--- src/rtl/button_conditioner.sv ---
// button_conditioner
//   Conditions a raw, bouncing, asynchronous pushbutton for timer_switch.
//   A two-flop synchroniser feeds a debounce FSM. The block emits one btn
//   pulse per confirmed press, a debounced pressed level, a one-shot
//   long_press pulse and a saturating press counter.
//
//   FSM states
//     state        | meaning
//     IDLE         | button released and stable
//     PRESS_WAIT   | sync2 high, counting stable cycles before confirming
//     PRESSED      | press confirmed, hold timer running
//     RELEASE_WAIT | sync2 low, counting stable cycles before confirming release
//
// Ports
//   clock        in   single clock, all state updates on posedge
//   reset        in   synchronous, active-high
//   btn_raw      in   raw button input, asynchronous, may bounce
//   btn          out  one-cycle pulse per confirmed press
//   pressed      out  debounced level (PRESSED or RELEASE_WAIT)
//   long_press   out  one-cycle pulse, at most once per press
//   press_count  out  confirmed presses since reset, saturating
module button_conditioner #(
  parameter int DEBOUNCE_CYCLES = 4,
  parameter int HOLD_CYCLES     = 16,
  parameter int CNT_W           = 8
) (
  input  logic             clock,
  input  logic             reset,
  input  logic             btn_raw,
  output logic             btn,
  output logic             pressed,
  output logic             long_press,
  output logic [CNT_W-1:0] press_count
);

  localparam int DW = $clog2(DEBOUNCE_CYCLES + 1);
  localparam int HW = $clog2(HOLD_CYCLES + 1);

  typedef enum logic [1:0] {
    IDLE         = 2'd0,
    PRESS_WAIT   = 2'd1,
    PRESSED      = 2'd2,
    RELEASE_WAIT = 2'd3
  } state_t;

  state_t           state, state_nxt;
  logic             sync1, sync2;
  logic [DW-1:0]    deb_cnt, deb_nxt;
  logic [HW-1:0]    hold_cnt, hold_nxt;
  logic             btn_d, pressed_d, long_d;
  logic [CNT_W-1:0] count_d;
  logic             deb_last;

  assign deb_last = (deb_cnt == DW'(DEBOUNCE_CYCLES - 1));

  // State register: synchroniser, FSM state, timers and registered outputs.
  always_ff @(posedge clock) begin
    if (reset) begin
      sync1       <= 1'b0;
      sync2       <= 1'b0;
      state       <= IDLE;
      deb_cnt     <= '0;
      hold_cnt    <= '0;
      btn         <= 1'b0;
      pressed     <= 1'b0;
      long_press  <= 1'b0;
      press_count <= '0;
    end else begin
      sync1       <= btn_raw;
      sync2       <= sync1;
      state       <= state_nxt;
      deb_cnt     <= deb_nxt;
      hold_cnt    <= hold_nxt;
      btn         <= btn_d;
      pressed     <= pressed_d;
      long_press  <= long_d;
      press_count <= count_d;
    end
  end

  // Next-state logic.
  always_comb begin
    state_nxt = state;
    deb_nxt   = deb_cnt;
    hold_nxt  = hold_cnt;
    case (state)
      IDLE: begin
        if (sync2) begin
          state_nxt = PRESS_WAIT;
          deb_nxt   = '0;
        end
      end
      PRESS_WAIT: begin
        if (!sync2) begin
          state_nxt = IDLE;
        end else if (deb_last) begin
          state_nxt = PRESSED;
          hold_nxt  = '0;
        end else begin
          deb_nxt = deb_cnt + 1'b1;
        end
      end
      PRESSED: begin
        if (!sync2) begin
          state_nxt = RELEASE_WAIT;
          deb_nxt   = '0;
        end else if (hold_cnt != HW'(HOLD_CYCLES)) begin
          hold_nxt = hold_cnt + 1'b1;
        end
      end
      RELEASE_WAIT: begin
        // hold_cnt stays frozen so a short release glitch cannot re-arm long_press
        if (sync2) begin
          state_nxt = PRESSED;
        end else if (deb_last) begin
          state_nxt = IDLE;
          hold_nxt  = '0;
        end else begin
          deb_nxt = deb_cnt + 1'b1;
        end
      end
      default: state_nxt = IDLE;
    endcase
  end

  // Output logic: next values of the registered outputs.
  always_comb begin
    btn_d     = (state == PRESS_WAIT) && (state_nxt == PRESSED);
    pressed_d = (state_nxt == PRESSED) || (state_nxt == RELEASE_WAIT);
    // Fires only on the step into HOLD_CYCLES; saturation keeps it one-shot.
    long_d    = (state == PRESSED) && sync2 && (hold_cnt == HW'(HOLD_CYCLES - 1));
    count_d   = press_count;
    if (btn_d && (press_count != {CNT_W{1'b1}}))
      count_d = press_count + 1'b1;
  end

endmodule

--- config.mk ---
export PLATFORM = ihp-sg13g2
export DESIGN_NAME = button_conditioner
export DESIGN_NICKNAME = d
export VERILOG_FILES = /design/src/rtl/button_conditioner.sv
export SDC_FILE = /design/constraint.sdc
export NUM_CORES = 1
export LEC_CHECK = 0
export ABC_AREA = 1
export BUFFER_PORTS_ARGS = -buffer_cell sg13g2_buf_1
export CAP_MARGIN = 20
export CORE_AREA = 24 24 87 90
export DETAILED_ROUTE_END_ITERATION = 12
export DIE_AREA = 0 0 111 114
export GPL_TIMING_DRIVEN = 0
export PLACE_DENSITY = 0.74
export SYNTH_ARGS = -nofsm -noshare
export SYNTH_HDL_FRONTEND = slang
export SYNTH_SLANG_ARGS = --single-unit
--- constraint.sdc ---
create_clock -name clock -period 1.3 [get_ports clock]
set_input_delay 0 -clock clock [delete_from_list [all_inputs] [get_ports clock]]
set_output_delay 0 -clock clock [all_outputs]
set_load 0.05 [all_outputs]
--- ihp-sg13g2_excerpts/config.mk ---
# Excerpt of ihp-sg13g2/config.mk
# The design's config.mk overrides what is set with ?=.
export DONT_USE_CELLS += \
sg13g2_lgcp_1 \
sg13g2_sighold \
sg13g2_slgcp_1 \
sg13g2_dfrbp_2
export IO_PLACER_V ?= Metal2
export IO_PLACER_H ?= Metal3
export CORE_MARGIN ?= 17.5
export PLACE_DENSITY ?= 0.65
export MIN_ROUTING_LAYER    ?= Metal2
export MAX_ROUTING_LAYER    ?= Metal5
--- ihp-sg13g2_excerpts/tech.lef ---
# Excerpt of ihp-sg13g2/lef/sg13g2_tech.lef
LAYER Metal2
  TYPE ROUTING ;
  DIRECTION VERTICAL ;
  PITCH 0.48 ;
  WIDTH 0.20 ;
END Metal2
LAYER Metal3
  TYPE ROUTING ;
  DIRECTION HORIZONTAL ;
  PITCH 0.42 ;
  WIDTH 0.20 ;
END Metal3
LAYER Metal4
  TYPE ROUTING ;
  DIRECTION VERTICAL ;
  PITCH 0.48 ;
  WIDTH 0.20 ;
END Metal4
LAYER Metal5
  TYPE ROUTING ;
  DIRECTION HORIZONTAL ;
  PITCH 0.42 ;
  WIDTH 0.20 ;
END Metal5
# Excerpt of ihp-sg13g2/lef/sg13g2_stdcell.lef
SITE CoreSite
  CLASS CORE ;
  SIZE 0.48 BY 3.78 ;
END CoreSite
--- ihp-sg13g2_excerpts/setRC.tcl ---
# Excerpt of ihp-sg13g2/setRC.tcl
# kohm/um and pF/um, for estimates until the routed wires are extracted.
set_layer_rc -layer Metal2 -resistance 2.53519E-03 -capacitance 1.69121E-04
set_layer_rc -layer Metal3 -resistance 1.54329E-03 -capacitance 1.82832E-04
set_layer_rc -layer Metal4 -resistance 6.31424E-04 -capacitance 1.66454E-04
set_layer_rc -layer Metal5 -resistance 6.84051E-04 -capacitance 8.57431E-05
set_wire_rc -signal -resistance 2.07259E-03 -capacitance 1.73072E-04
set_wire_rc -clock -resistance 2.48603E-03 -capacitance 1.44812E-04
--- ihp-sg13g2_excerpts/cells.lib ---
/* Parts of the Liberty data used for synthesis and timing (excerpt, values as in the source).
   Cells: for some kinds of gate, the type with the most total area after synthesis (run 1). It also
   covers part of the worst setup path after layout (run 1). Delay tables are given for some arcs of
   that path, cut to the rows and columns near its slews and loads. The other tables are samples,
   cut to their first index points. Other cells, attributes and tables are omitted. */
/* ihp-sg13g2/lib/sg13g2_stdcell_typ_1p20V_25C.lib */
library (sg13g2_stdcell_typ_1p20V_25C) {
  delay_model : table_lookup;
  capacitive_load_unit (1,pf);
  leakage_power_unit : "1pW";
  time_unit : "1ns";
  voltage_unit : "1V";
  nom_temperature : 25;
  nom_voltage : 1.2;
  operating_conditions (sg13g2_stdcell_typ_1p20V_25C) {
    process : 1;
    temperature : 25;
    voltage : 1.2;
  }
  power_lut_template (POWER_7x7ds1) {
    variable_1 : input_transition_time;
    variable_2 : total_output_net_capacitance;
  }
  lu_table_template (TIMING_DELAY_7x7ds1) {
    variable_1 : input_net_transition;
    variable_2 : total_output_net_capacitance;
  }
  power_lut_template (passive_POWER_7x1ds1) {
    variable_1 : input_transition_time;
  }
  cell (sg13g2_a21oi_1) {
    area : 9.072;
    cell_leakage_power : 114.477;
    pin (Y) {
      direction : "output";
      function : "!((A1*A2)+B1)";
    }
    pin (A1) {
      direction : "input";
      capacitance : 0.00301392;
    }
    pin (A2) {
      direction : "input";
      capacitance : 0.00304949;
    }
    pin (B1) {
      direction : "input";
      capacitance : 0.00287829;
    }
  }
  cell (sg13g2_buf_1) {
    area : 7.2576;
    pin (X) {
      direction : "output";
      function : "A";
      timing () {
        related_pin : "A";
        timing_sense : positive_unate;
        timing_type : combinational;
        cell_rise (TIMING_DELAY_7x7ds1) {
          index_1 ("0.0966, 0.174, 0.3294");
          index_2 ("0.0234, 0.039, 0.0648");
          values ( \
            "0.149228, 0.192875, 0.26469", \
            "0.170779, 0.214343, 0.286279", \
            "0.202704, 0.246186, 0.317797" \
          );
        }
      }
    }
    pin (A) {
      direction : "input";
      capacitance : 0.00226339;
    }
  }
  cell (sg13g2_dfrbpq_1) {
    area : 48.9888;
    cell_leakage_power : 510.516;
    pin (Q) {
      direction : "output";
      function : "IQ";
      timing () {
        related_pin : "CLK";
        timing_sense : non_unate;
        timing_type : rising_edge;
        cell_rise (TIMING_DELAY_7x7ds1) {
          index_1 ("0.0186, 0.0966, 0.174");
          index_2 ("0.001, 0.0234");
          values ( \
            "0.156312, 0.221556", \
            "0.193883, 0.259702", \
            "0.219552, 0.28525" \
          );
        }
      }
    }
    pin (CLK) {
      direction : "input";
      capacitance : 0.00276968;
      internal_power () {
        rise_power (passive_POWER_7x1ds1) {
          index_1 ("0.0186, 0.0966, 0.174");
          values ( \
            "0.0110468, 0.0106605, 0.0106869" \
          );
        }
      }
    }
    pin (D) {
      direction : "input";
      capacitance : 0.00141962;
    }
    pin (RESET_B) {
      direction : "input";
      capacitance : 0.00508666;
    }
    ff (IQ,IQN) {
      clear : "RESET_B'";
      clocked_on : "CLK";
      next_state : "D";
    }
  }
  cell (sg13g2_nand2_1) {
    area : 7.2576;
    cell_leakage_power : 81.2456;
    pin (Y) {
      direction : "output";
      function : "!(A*B)";
      internal_power () {
        related_pin : "B";
        rise_power (POWER_7x7ds1) {
          index_1 ("0.0186, 0.0966, 0.174");
          index_2 ("0.001, 0.0234, 0.039");
          values ( \
            "0.00191815, 0.00206323, 0.00203896", \
            "0.00176814, 0.00192937, 0.00193448", \
            "0.00188254, 0.00186873, 0.00190522" \
          );
        }
      }
    }
    pin (A) {
      direction : "input";
      capacitance : 0.00288593;
    }
    pin (B) {
      direction : "input";
      capacitance : 0.00297812;
    }
  }
  cell (sg13g2_nand2_2) {
    area : 10.8864;
    pin (Y) {
      direction : "output";
      function : "!(A*B)";
      timing () {
        related_pin : "B";
        timing_sense : negative_unate;
        timing_type : combinational;
        cell_rise (TIMING_DELAY_7x7ds1) {
          index_1 ("0.0966, 0.174");
          index_2 ("0.001, 0.0468, 0.078");
          values ( \
            "0.0487727, 0.133504, 0.17829", \
            "0.0611994, 0.168046, 0.21761" \
          );
        }
      }
    }
    pin (A) {
      direction : "input";
      capacitance : 0.00559162;
    }
    pin (B) {
      direction : "input";
      capacitance : 0.00571313;
    }
  }
  cell (sg13g2_nand4_1) {
    area : 10.8864;
    pin (Y) {
      direction : "output";
      function : "!(A*B*C*D)";
      timing () {
        related_pin : "A";
        timing_sense : negative_unate;
        timing_type : combinational;
        cell_fall (TIMING_DELAY_7x7ds1) {
          index_1 ("0.0186, 0.0966");
          index_2 ("0.001, 0.0234");
          values ( \
            "0.0571422, 0.23621", \
            "0.0832838, 0.269501" \
          );
        }
      }
    }
    pin (A) {
      direction : "input";
      capacitance : 0.00287103;
    }
    pin (B) {
      direction : "input";
      capacitance : 0.00301034;
    }
    pin (C) {
      direction : "input";
      capacitance : 0.00302907;
    }
    pin (D) {
      direction : "input";
      capacitance : 0.00299934;
    }
  }
  cell (sg13g2_nor2_1) {
    area : 7.2576;
    pin (Y) {
      direction : "output";
      function : "!(A+B)";
      timing () {
        related_pin : "B";
        timing_sense : negative_unate;
        timing_type : combinational;
        cell_fall (TIMING_DELAY_7x7ds1) {
          index_1 ("0.0186, 0.0966");
          index_2 ("0.001, 0.0234");
          values ( \
            "0.0219387, 0.0737406", \
            "0.0431965, 0.119781" \
          );
        }
      }
    }
    pin (A) {
      direction : "input";
      capacitance : 0.00304068;
    }
    pin (B) {
      direction : "input";
      capacitance : 0.00291906;
    }
  }
  cell (sg13g2_nor2_2) {
    area : 10.8864;
    pin (Y) {
      direction : "output";
      function : "!(A+B)";
      timing () {
        related_pin : "A";
        timing_sense : negative_unate;
        timing_type : combinational;
        cell_rise (TIMING_DELAY_7x7ds1) {
          index_1 ("0.0186, 0.0966");
          index_2 ("0.001, 0.0234, 0.039");
          values ( \
            "0.0393946, 0.106203, 0.15156", \
            "0.0627281, 0.136898, 0.183051" \
          );
        }
      }
    }
    pin (A) {
      direction : "input";
      capacitance : 0.00580332;
    }
    pin (B) {
      direction : "input";
      capacitance : 0.00560432;
    }
  }
  cell (sg13g2_nor3_2) {
    area : 16.3296;
    pin (Y) {
      direction : "output";
      function : "!(A+B+C)";
      timing () {
        related_pin : "C";
        timing_sense : negative_unate;
        timing_type : combinational;
        cell_rise (TIMING_DELAY_7x7ds1) {
          index_1 ("0.0966, 0.174");
          index_2 ("0.001, 0.0468, 0.078");
          values ( \
            "0.0695274, 0.282839, 0.420789", \
            "0.0837911, 0.313448, 0.451341" \
          );
        }
      }
    }
    pin (A) {
      direction : "input";
      capacitance : 0.00575969;
    }
    pin (B) {
      direction : "input";
      capacitance : 0.0057518;
    }
    pin (C) {
      direction : "input";
      capacitance : 0.00557185;
    }
  }
}
Use of the excerpt's cells after synthesis (run 1)
Instances and area
  dfrbpq_1: number 22, total area 1077.8 sq um
  nand2_1: number 18, total area 130.6 sq um
  a21oi_1: number 13, total area 117.9 sq um
  nor2_1: number 16, total area 116.1 sq um
  nand2_2: number 3, total area 32.7 sq um
  nand4_1: number 3, total area 32.7 sq um
  nor2_2: number 2, total area 21.8 sq um
  nor3_2: number 1, total area 16.3 sq um
  buf_1: number 2, total area 14.5 sq um
  other types (13): number 55, total area 469.9 sq um
  all cells: number 135, total area 2030.3 sq um

Cell delays on the worst setup path of the routed design (run 1)
Loads are pin plus wire capacitance. Wire resistance can move a delay away from a plain table lookup.
Start of the path
  path kind: register to register
  launch clock arrival: 0.2112 ns
Arcs
  dfrbpq_1: arc CLK to Q, edge in and out rise to rise, input wire delay 0.0000 ns, input transition 0.0815 ns, load 0.0171 pF, arc delay 0.2338 ns, arrival at the output 0.4451 ns
  nand4_1: arc A to Y, edge in and out rise to fall, input wire delay 0.0001 ns, input transition 0.0774 ns, load 0.0102 pF, arc delay 0.1530 ns, arrival at the output 0.5981 ns
  nor3_2: arc C to Y, edge in and out fall to rise, input wire delay 0.0001 ns, input transition 0.1475 ns, load 0.0072 pF, arc delay 0.1095 ns, arrival at the output 0.7077 ns
  buf_1: arc A to X, edge in and out rise to rise, input wire delay 0.0000 ns, input transition 0.0981 ns, load 0.0458 pF, arc delay 0.2117 ns, arrival at the output 0.9194 ns
  nand2_2: arc A to Y, edge in and out rise to fall, input wire delay 0.0006 ns, input transition 0.1913 ns, load 0.0299 pF, arc delay 0.1564 ns, arrival at the output 1.0765 ns
  nand2_2: arc B to Y, edge in and out fall to rise, input wire delay 0.0005 ns, input transition 0.1286 ns, load 0.0097 pF, arc delay 0.0717 ns, arrival at the output 1.1486 ns
  nor2_1: arc B to Y, edge in and out rise to fall, input wire delay 0.0001 ns, input transition 0.0515 ns, load 0.0064 pF, arc delay 0.0458 ns, arrival at the output 1.1945 ns
  nor2_2: arc A to Y, edge in and out fall to rise, input wire delay 0.0000 ns, input transition 0.0432 ns, load 0.0030 pF, arc delay 0.0529 ns, arrival at the output 1.2474 ns
End of the path
  data arrival time: 1.2474 ns
  required time: 1.3821 ns
  slack: 0.1347 ns

==> results.ini, run 1 <==
[final_layout]
insertedDiodeCount = 0
final_core_util_pct = 63.31
nNetsFinal = 184
fillerInstances = 214
drive_gt1_share_pct = 9.341
area_growth_pct = 18.59

[setup_path]
cp_data_arrival_time_ns = 1.25
criticalPathCategory = flop to flop
crit_fanout = 8
r2r-end = press_count[1]
timing.rr.start = state[0]
worstSetupStartpointType = flop
critPathLaunch = state[0]
required_ns = 1.38
endpoint = press_count[1]
r2r_setup_slack_ns = 0.13
endpoint_kind = flop
ff2ff_path_depth = 7

[clocking]
cts-root-buf = buf_2
clk_path_buf_depth = 2
insertion_delay_ns = 0.21
path_clk_slew_ns = 0.08
cts_buffers = 5
htreeDepth = 2
clock_sinks = 22
cts_tree = built

[floorplan]
tapCellCount = 0
core_area_um2 = 3803
fp.dieW_um = 111
die_area_um2 = 12650
initial_utilization_pct = 53.39
num_io_pins = 14
rows = 16
die_h_um = 114

[synth]
ys_warn_count = 1
postSynthAreaPerCell_um2 = 15.04
syn_inst = 135
synth_cell_type_count = 22
synth.area.top_cells = dfrbpq_1 53%, nand2_1 6.4%, a21oi_1 5.8%, nor2_1 5.7%, nand3_1 5.4%
yosysSeqAreaShare_pct = 53.08
ys_ff_latch = 22
netlist.area_leader.share_pct = 53.08
synthesis.area_um2 = 2030
yosysTopAreaCell = dfrbpq_1

[sta]
slew_headroom_pct = 90.86
skew_ns = 0.01702
slew_violations = 0
setup_violations = 0
finalHoldViolations = 0
min_period_ns = 1.165
fmax_mhz = 858.1
worst_pin_slew_ns = 0.2291
setup_slack_ns = 0.1347
grt_setup_unrepaired = false
drv_fanout = 0
finalCritPeriodShare_pct = 89.64

[routing]
wl_metal3_mm = 1.392
dr.pass1.iters = 4
dr_wl_metal4_um = 109
vias = 940
wl_mm = 3.309
via_per_inst = 5.165
wl_per_cell_um = 18.18
drc = 0
ant_nets = 0
wl_metal2_mm = 1.808
drtIter0Drc = 52

[global_routing]
overflow = 0
antenna_found_initial = 0
globalRouteTotalUtil_pct = 4.010
grt_pass1_wl_mm = 5.580
grt_pass1_vias = 963
grt_start_max_net_pins = 9

[status]
status = complete, no violations

[worst_hold_path]
hp-class = input port to flop

[placed_design]
dp_hpwl_mm = 2.510
place_congestion = 0.4773
pre_cts_ws_ns = -0.02033
numPortBuffers = 12

[pwr]
p_leak_nw = 92.03
peakVddDrop_uv = 4083
p_per_area_nw_per_um2 = 488.7

[run]
drv_cap = 0

==> cell usage after synthesis (all sizes together) <==
master  count
nor4        1
buf         2
a21oi      13
xnor2       5
and2        1
nand3      12
nor2       18
xor2        1
nand2      21
o21ai       5
inv        19
nor3        6
nand2b      2
tiehi       1
nor2b       2
dfrbpq     22
nand4       3
a221oi      1
==> power by group <==
group          switching [W]  internal, W   total, W
registers         0.00000142     0.000910   0.000912
logic              0.0000195   0.00000705  0.0000266
clock network       0.000148    0.0000901   0.000238
total               0.000169      0.00101    0.00118
==> cell type report <==
| type | count | area (um^2) | area share (%) |
|---|---|---|---|
| Inverter | 19 | 107.1 | 4.446 |
| Sequential cell | 22 | 1080 | 44.84 |
| Multi-Input combinational cell | 91 | 836.4 | 34.74 |
| Tie cell | 22 | 159.7 | 6.631 |
| Timing Repair Buffer | 18 | 147.0 | 6.104 |
| Clock inverter | 2 | 10.89 | 0.4521 |
| Buffer | 2 | 14.52 | 0.6029 |
| Clock buffer | 6 | 52.62 | 2.185 |
==> state kept, by name, indices dropped and copies added (netlist names) <==
name,flops
press_count,8
hold_cnt,5
deb_cnt,3
btn,1
long_press,1
pressed,1
state,1
sync1,1
sync2,1
==> cells in the final DEF (no fill, tap or decap) <==
cell type      synthesis  routed
buf_2                  0       5
nor2b_1                2       2
nand4_1                3       3
nand2b_1               2       2
nand3_1               12      12
dfrbpq_1              22      21
dfrbpq_2               0       1
xor2_1                 1       1
dlygate4sd3_1          0       1
nor2_2                 2       2
nor2_1                16      16
and2_1                 1       1
nand2_2                3       4
a221oi_1               1       1
inv_2                  1       2
buf_1                  2      19
o21ai_1                5       5
nor4_1                 1       1
xnor2_1                5       5
nor3_1                 5       4
a21oi_1               13      13
tiehi                  1      22
buf_4                  0       1
inv_1                 18      19
nand2_1               18      17
nor3_2                 1       2
==> logic make-up (layout without fill, tap and decap cells) <==
kind of cell | after synthesis | in the layout | synth area share, %
AOI/OAI and AO/OA | 19 | 19 | 8.758
xor gates and xnor gates | 6 | 6 | 4.290
and+or+nand+nor | 66 | 66 | 27.61
DFF | 22 | 22 | 53.08
buffers and inverters | 21 | 47 | 5.898
other | 1 | 22 | 0.3575
==> worst max-delay path: stages, from the launching register on <==
cell      delay (ns)
dfrbpq_1        0.23
nand4_1         0.15
nor3_2          0.11
buf_1           0.21
nand2_2         0.16
nand2_2         0.07
nor2_1          0.05
nor2_2          0.05
==> per-layer routing <==
metal	vias up	GRT usage (%)	share of wire [%]
Metal5	-	0	0
Metal4	0	0.3857	3.3
Metal3	22	5.797	42
Metal2	394	10.57	55
Metal1	524	-	-
==> how the worst min path moves through the flow <==
stage | startpoint | to | slack, ns | cells past startpoint
floorplan | btn_raw | sync1 | 0.09 | 1
global placement | btn_raw | sync1 | 0.15 | 2
detailed placement | btn_raw | sync1 | 0.15 | 2
CTS | reset | deb_cnt[0] | 0.03 | 2
global route | reset | hold_cnt[0] | 0.04 | 2
finish | reset | deb_cnt[2] | 0.04 | 2
==> per-stage QoR <==
step | setup TNS (ns) | power (W) | std cells | hold WS, ns | area [um^2]
after floorplan | 0 | 0.0009478 | 156 | 0.09013 | 2185
after global placement | -0.1784 | 0.0009523 | 168 | 0.1476 | 2272
after detailed placement | -0.02549 | 0.0009540 | 170 | 0.1508 | 2286
after CTS | 0 | 0.001180 | 182 | 0.03253 | 2395
after global routing | 0 | 0.001212 | 182 | 0.03857 | 2408
final | 0 | 0.001177 | 182 | 0.03550 | 2408
==> what timing repair did <==
| item | CTS | global route |
|---|---|---|
| resized for setup | 0 | 3 |
| endpoints found under the setup margin | 4 | 11 |
| hold buffers | 1 | 0 |
| hold endpoints to repair | 1 | 0 |
| cloned | 0 | 0 |
| pin swaps | 2 | 0 |
| setup buffers | 3 | 0 |
(Power assumes the default switching activity.)
==> inputs of run 2 (changes only) <==
clock period = 1.2 ns   (was 1.3 ns; I/O delays follow)
==> run 2 against run 1 <==
Against the previous run:
- cell area up 2.3%
- die area is the same
- global-route usage up 0.082 points
- highest routed layer unchanged
- sequential share of layout area fell by 0.66 points
==> results.ini, run 2 (synthesized netlist as in run 1, its figures left out) <==
[pwr]
finalPower_w = 0.001280  ; +8.8%
peakVddDrop_uv = 4590  ; +12%
p_seq_share_pct = 77.2  ; -0.3 points
combPwrFrac_pct = 2.2  ; about the same
p_leak_nw = 89.75  ; -2.5%
p_per_area_nw_per_um2 = 519.4  ; +6.3%
internal_power_w = 0.001092  ; +8.4%
swShare_pct = 14.65  ; +0.29 points
p_clk_share_pct = 20.5  ; +0.3 points
p_sw_w = 0.0001874  ; +11%

[sta]
finalHoldViolations = 0  ; unchanged
setup_violations = 0  ; unchanged
fmax_mhz = 882.0  ; +2.8%
slew_violations = 0  ; unchanged
skew_ns = 0.01519  ; -0.001831 ns
slew_headroom_pct = 91.18  ; +0.31 points
drv_fanout = 0  ; unchanged
finalCritPeriodShare_pct = 94.48  ; +4.8 points
min_period_ns = 1.134  ; -0.03157 ns
worst_pin_slew_ns = 0.2212  ; -0.007868 ns
setup_slack_ns = 0.06627  ; -0.06843 ns

[final_layout]
insertedDiodeCount = 0  ; unchanged
area_growth_pct = 21.36
layout.cells.most_common = buf_1
final_cells = 187  ; +2.7%
largest_reg_flops = 8  ; unchanged
final_cell_mix = 23 x buf_1, 22 x tiehi, 19 x inv_1
final_core_util_pct = 64.79  ; +1.5 points
drive_gt1_share_pct = 12.83  ; +3.5 points
fillerInstances = 205  ; -4.2%
reg_top3 = press_count x8, hold_cnt x5, deb_cnt x3
top_register = press_count
nNetsFinal = 189  ; +2.7%

[global_routing]
grt_start_max_net_pins = 9  ; unchanged
globalRouteTotalUtil_pct = 4.092  ; +0.082 points
grt_pass1_wl_mm = 5.630  ; +0.90%
grt_pass1_vias = 947  ; -1.7%
overflow = 0  ; unchanged
antenna_found_initial = 0  ; unchanged

[setup_path]
cp_data_arrival_time_ns = 1.22  ; -0.03 ns
criticalPathCategory = flop to flop
ff2ff_path_depth = 7  ; unchanged
worstSetupStartpointType = flop
crit_fanout = 6  ; -2
required_ns = 1.29  ; -0.09 ns
endpoint_kind = flop

[routing]
wl_per_cell_um = 19.34  ; +6.4%
drc = 0  ; unchanged
dr.pass1.iters = 6  ; +2
ant_nets = 0  ; unchanged
vias = 975  ; +3.7%
wl_mm = 3.616  ; +9.3%
via_per_inst = 5.214  ; +0.95%
drtIter0Drc = 74  ; +42%

[clocking]
clock_sinks = 22  ; unchanged
cts-root-buf = buf_2
insertion_delay_ns = 0.21  ; about the same
cts_tree = built
path_clk_slew_ns = 0.08  ; about the same
clk_path_buf_depth = 2  ; unchanged
htreeDepth = 2  ; unchanged
cts_buffers = 5  ; unchanged

[placed_design]
numPortBuffers = 12  ; unchanged
dpl.cell_count = 170  ; unchanged
pre_cts_ws_ns = -0.1358  ; -0.1155 ns
dp_hpwl_mm = 2.515  ; +0.20%
place_congestion = 0.4715  ; -1.2%

[worst_hold_path]
min_path_cells = 2  ; unchanged
hp-class = input port to flop

[floorplan]
die_area_um2 = 12650  ; unchanged
core_area_um2 = 3803  ; unchanged
rows = 16  ; unchanged
num_io_pins = 14  ; unchanged
die_h_um = 114  ; unchanged
initial_utilization_pct = 53.39  ; unchanged
fp.dieW_um = 111  ; unchanged
tapCellCount = 0  ; unchanged

[run]
drv_cap = 0  ; unchanged

[status]
status = complete, no violations

run 2: area by class of cell:
| class | instances | area [um^2] | share of cell area (%) |
|---|---|---|---|
| clock inverters | 2 | 10.89 | 0.4418 |
| flip-flops and latches | 22 | 1089 | 44.18 |
| tie cells | 22 | 159.7 | 6.480 |
| inverters | 19 | 107.1 | 4.345 |
| plain buffers | 2 | 14.52 | 0.5891 |
| multi-input cells | 91 | 840.1 | 34.09 |
| repair buffers | 23 | 190.5 | 7.732 |
| clock buffers | 6 | 52.62 | 2.135 |
run 2: layer usage:
layer	wire [um]	part of all wire [%]	vias to the layer above	global-route usage, %
Metal5	0	0	-	0
Metal2	2142	59	408	11.42
Metal3	1327	37	30	5.655
Metal4	146	4.0	0	0.1157
Metal1	-	-	537	-
run 2: path summary, 6_finish.rpt:
check / slack (ns) / startpoint / endpoint
hold reg to reg: 0.27 / sync1 / sync2
hold / removal: 0.02 / reset / deb_cnt[2]
setup reg to reg: 0.07 / press_count[0] / press_count[5]
setup / recovery: 0.07 / press_count[0] / press_count[5]
run 2: worst max-delay path, stage by stage, from the launching register on:
cell and delay, ns:
dfrbpq_2 0.23, nand3_1 0.17, nor3_2 0.16, nand3_1 0.14
nand2_2 0.10, buf_1 0.09, nand3_1 0.06, a21oi_1 0.08
run 2: metrics by stage:
step / instance area [um^2] / setup TNS, ns / hold slack [ns]
global placement: 2275 / -0.9052 / 0.1487
CTS: 2410 / 0 / 0.01381
global route: 2464 / -0.04947 / 0.01344
finish: 2464 / 0 / 0.02148
floorplan: 2188 / 0 / 0.09013
detailed placement: 2290 / -0.8267 / 0.1560
run 2: timing repair:
item / 4_1_cts / 5_1_grt
hold endpoints to repair: 1 / 0
resized for setup: 2 / 7
hold buffers: 1 / 0
pin swaps: 2 / 5
setup buffers: 3 / 5
setup endpoints to repair: 12 / 13
run 2: power groups by stage:
stage          clock [W]  sequential (W)  combinational (W)
2_1_floorplan          0         0.00101          0.0000195
3_3_place_gp           0         0.00101          0.0000240
3_5_place_dp           0         0.00101          0.0000253
4_1_cts         0.000268        0.000987          0.0000274
5_1_grt         0.000303        0.000985          0.0000334
6_report        0.000263        0.000988          0.0000286
==> inputs of run 3 (changes only) <==
GPL_TIMING_DRIVEN = unset   (was 0)
==> run 3 against run 2 <==
Against the previous run:
- cell area is 0.59% lower
- critical endpoint is now press_count[1]
- critical path type unchanged
- combinational power grew 7.3%
- via count shrank 3.2%
- highest routed layer unchanged
==> results.ini, run 3 (synthesized netlist as in run 1, its figures left out) <==
[worst_hold_path]
hp-class = flop to flop

[routing]
drtIter0Drc = 68  ; -8.1%
wl_mm = 3.341  ; -7.6%
drc = 0  ; unchanged
ant_nets = 0  ; unchanged
via_per_inst = 5.048  ; -3.2%
vias = 944  ; -3.2%
dr.pass1.iters = 4  ; -2
wl_per_cell_um = 17.87  ; -7.6%

[final_layout]
final_core_util_pct = 64.41  ; -0.38 points
largest_reg_flops = 8  ; unchanged
reg_top3 = press_count x8, hold_cnt x5, deb_cnt x3
nNetsFinal = 189  ; unchanged
final_cells = 187  ; unchanged
insertedDiodeCount = 0  ; unchanged
top_register = press_count
drive_gt1_share_pct = 10.16  ; -2.7 points
final_cell_mix = 22 x tiehi, 22 x buf_1, 19 x inv_1, 19 x dfrbpq_1, 18 x nand2_1
area_growth_pct = 20.64
fillerInstances = 202  ; -1.5%

[floorplan]
tapCellCount = 0  ; unchanged
initial_utilization_pct = 53.39  ; unchanged
die_h_um = 114  ; unchanged
rows = 16  ; unchanged
core_area_um2 = 3803  ; unchanged
die_area_um2 = 12650  ; unchanged
num_io_pins = 14  ; unchanged
fp.dieW_um = 111  ; unchanged

[setup_path]
crit_fanout = 6  ; unchanged
cp_data_arrival_time_ns = 1.22  ; about the same
r2r-end = press_count[1]
required_ns = 1.28  ; about the same
critPathLaunch = state[0]
ff2ff_path_depth = 7  ; unchanged
endpoint = press_count[1]
worstSetupStartpointType = flop
timing.rr.start = state[0]
endpoint_kind = flop
r2r_setup_slack_ns = 0.07  ; about the same
criticalPathCategory = flop to flop

[sta]
fin_hold_ws_ns = 0.2805  ; +0.2590 ns
fmax_mhz = 882.0  ; about the same
slew_headroom_pct = 91.10  ; about the same
setup_slack_ns = 0.06622  ; -0.00004980 ns
drv_fanout = 0  ; unchanged
min_period_ns = 1.134  ; +0.00004980 ns
skew_ns = 0.01113  ; -0.004058 ns
worst_pin_slew_ns = 0.2232  ; +0.001972 ns
slew_violations = 0  ; unchanged
finalHoldViolations = 0  ; unchanged
finalCritPeriodShare_pct = 94.48  ; about the same
setup_violations = 0  ; unchanged

[pwr]
p_per_area_nw_per_um2 = 519.9  ; +0.10%
peakVddDrop_uv = 8200  ; +79%
finalPower_w = 0.001273  ; -0.49%
p_leak_nw = 91.72  ; +2.2%

[clocking]
insertion_delay_ns = 0.20  ; about the same
cts-root-buf = buf_2
htreeDepth = 2  ; unchanged
clk_path_buf_depth = 2  ; unchanged
clock_sinks = 22  ; unchanged
path_clk_slew_ns = 0.07  ; about the same
cts_tree = built
cts_buffers = 5  ; unchanged

[placed_design]
dpl.cell_count = 175  ; +2.9%
dp_hpwl_mm = 2.604  ; +3.6%
numPortBuffers = 13  ; +1
pre_cts_ws_ns = 0.02989  ; +0.1657 ns
place_congestion = 0.4713  ; about the same

[global_routing]
antenna_found_initial = 0  ; unchanged
overflow = 0  ; unchanged
grt_start_max_net_pins = 8  ; -1
globalRouteTotalUtil_pct = 3.952  ; -0.14 points
grt_pass1_wl_mm = 5.421  ; -3.7%
grt_pass1_vias = 930  ; -1.8%

[status]
status = complete, no violations

[run]
drv_cap = 0  ; unchanged

## run 3: cell count changes in the layout (fill, tap and decap cells not counted), sizes merged
cell and delta:
buf -1, dlygate4sd3 +1
## run 3: worst min-delay path by stage
stage	start	endpoint	slack, ns	cells past startpoint
after detailed placement	btn_raw	sync1	0.16	2
final	deb_cnt[2]	deb_cnt[2]	0.28	2
after global placement	btn_raw	sync1	0.15	2
after floorplan	btn_raw	sync1	0.09	1
after CTS	deb_cnt[2]	deb_cnt[2]	0.28	2
after global routing	btn_raw	sync1	0.28	3
## run 3: worst max-delay path, stage by stage, from the launching register on
cell,delay [ns]
dfrbpq_1,0.22
nand4_1,0.14
buf_2,0.12
nor3_2,0.14
buf_2,0.15
nand3_1,0.13
nand2_1,0.07
nor2_2,0.03
## run 3: layout make-up
class	count	area [um^2]	share of cell area, %
Multi-Input combinational cell	91	832.8	34.00
Tie cell	22	159.7	6.519
Sequential cell	22	1083	44.22
Clock inverter	2	10.89	0.4444
Timing Repair Buffer	25	203.2	8.296
Clock buffer	6	52.62	2.148
Inverter	19	107.1	4.370
## run 3: metal layers
metal,wire length [um],vias to the layer above,global-route usage [%]
Metal1,-,538,-
Metal2,1919,393,10.57
Metal3,1369,13,5.854
Metal4,52,0,0.03857
Metal5,0,-,0
## run 3: where the power goes
part / switching (W) / internal [W]
clock: 0.000157 / 0.0000976
sequential: 0.00000152 / 0.000987
combinational: 0.0000213 / 0.00000938
## run 3: repair_timing
action / CTS / global route
endpoints found under the setup margin: 0 / 11
setup buffers: 0 / 2
hold buffers: 2 / 0
resized for setup: 0 / 3
endpoints found under the hold margin: 3 / 0
## run 3: through the flow
step | setup TNS, ns | cell area (um^2)
floorplan | 0 | 2188
global placement | 0 | 2326
detailed placement | 0 | 2326
CTS | 0 | 2422
global route | -0.02375 | 2449
finish | 0 | 2449
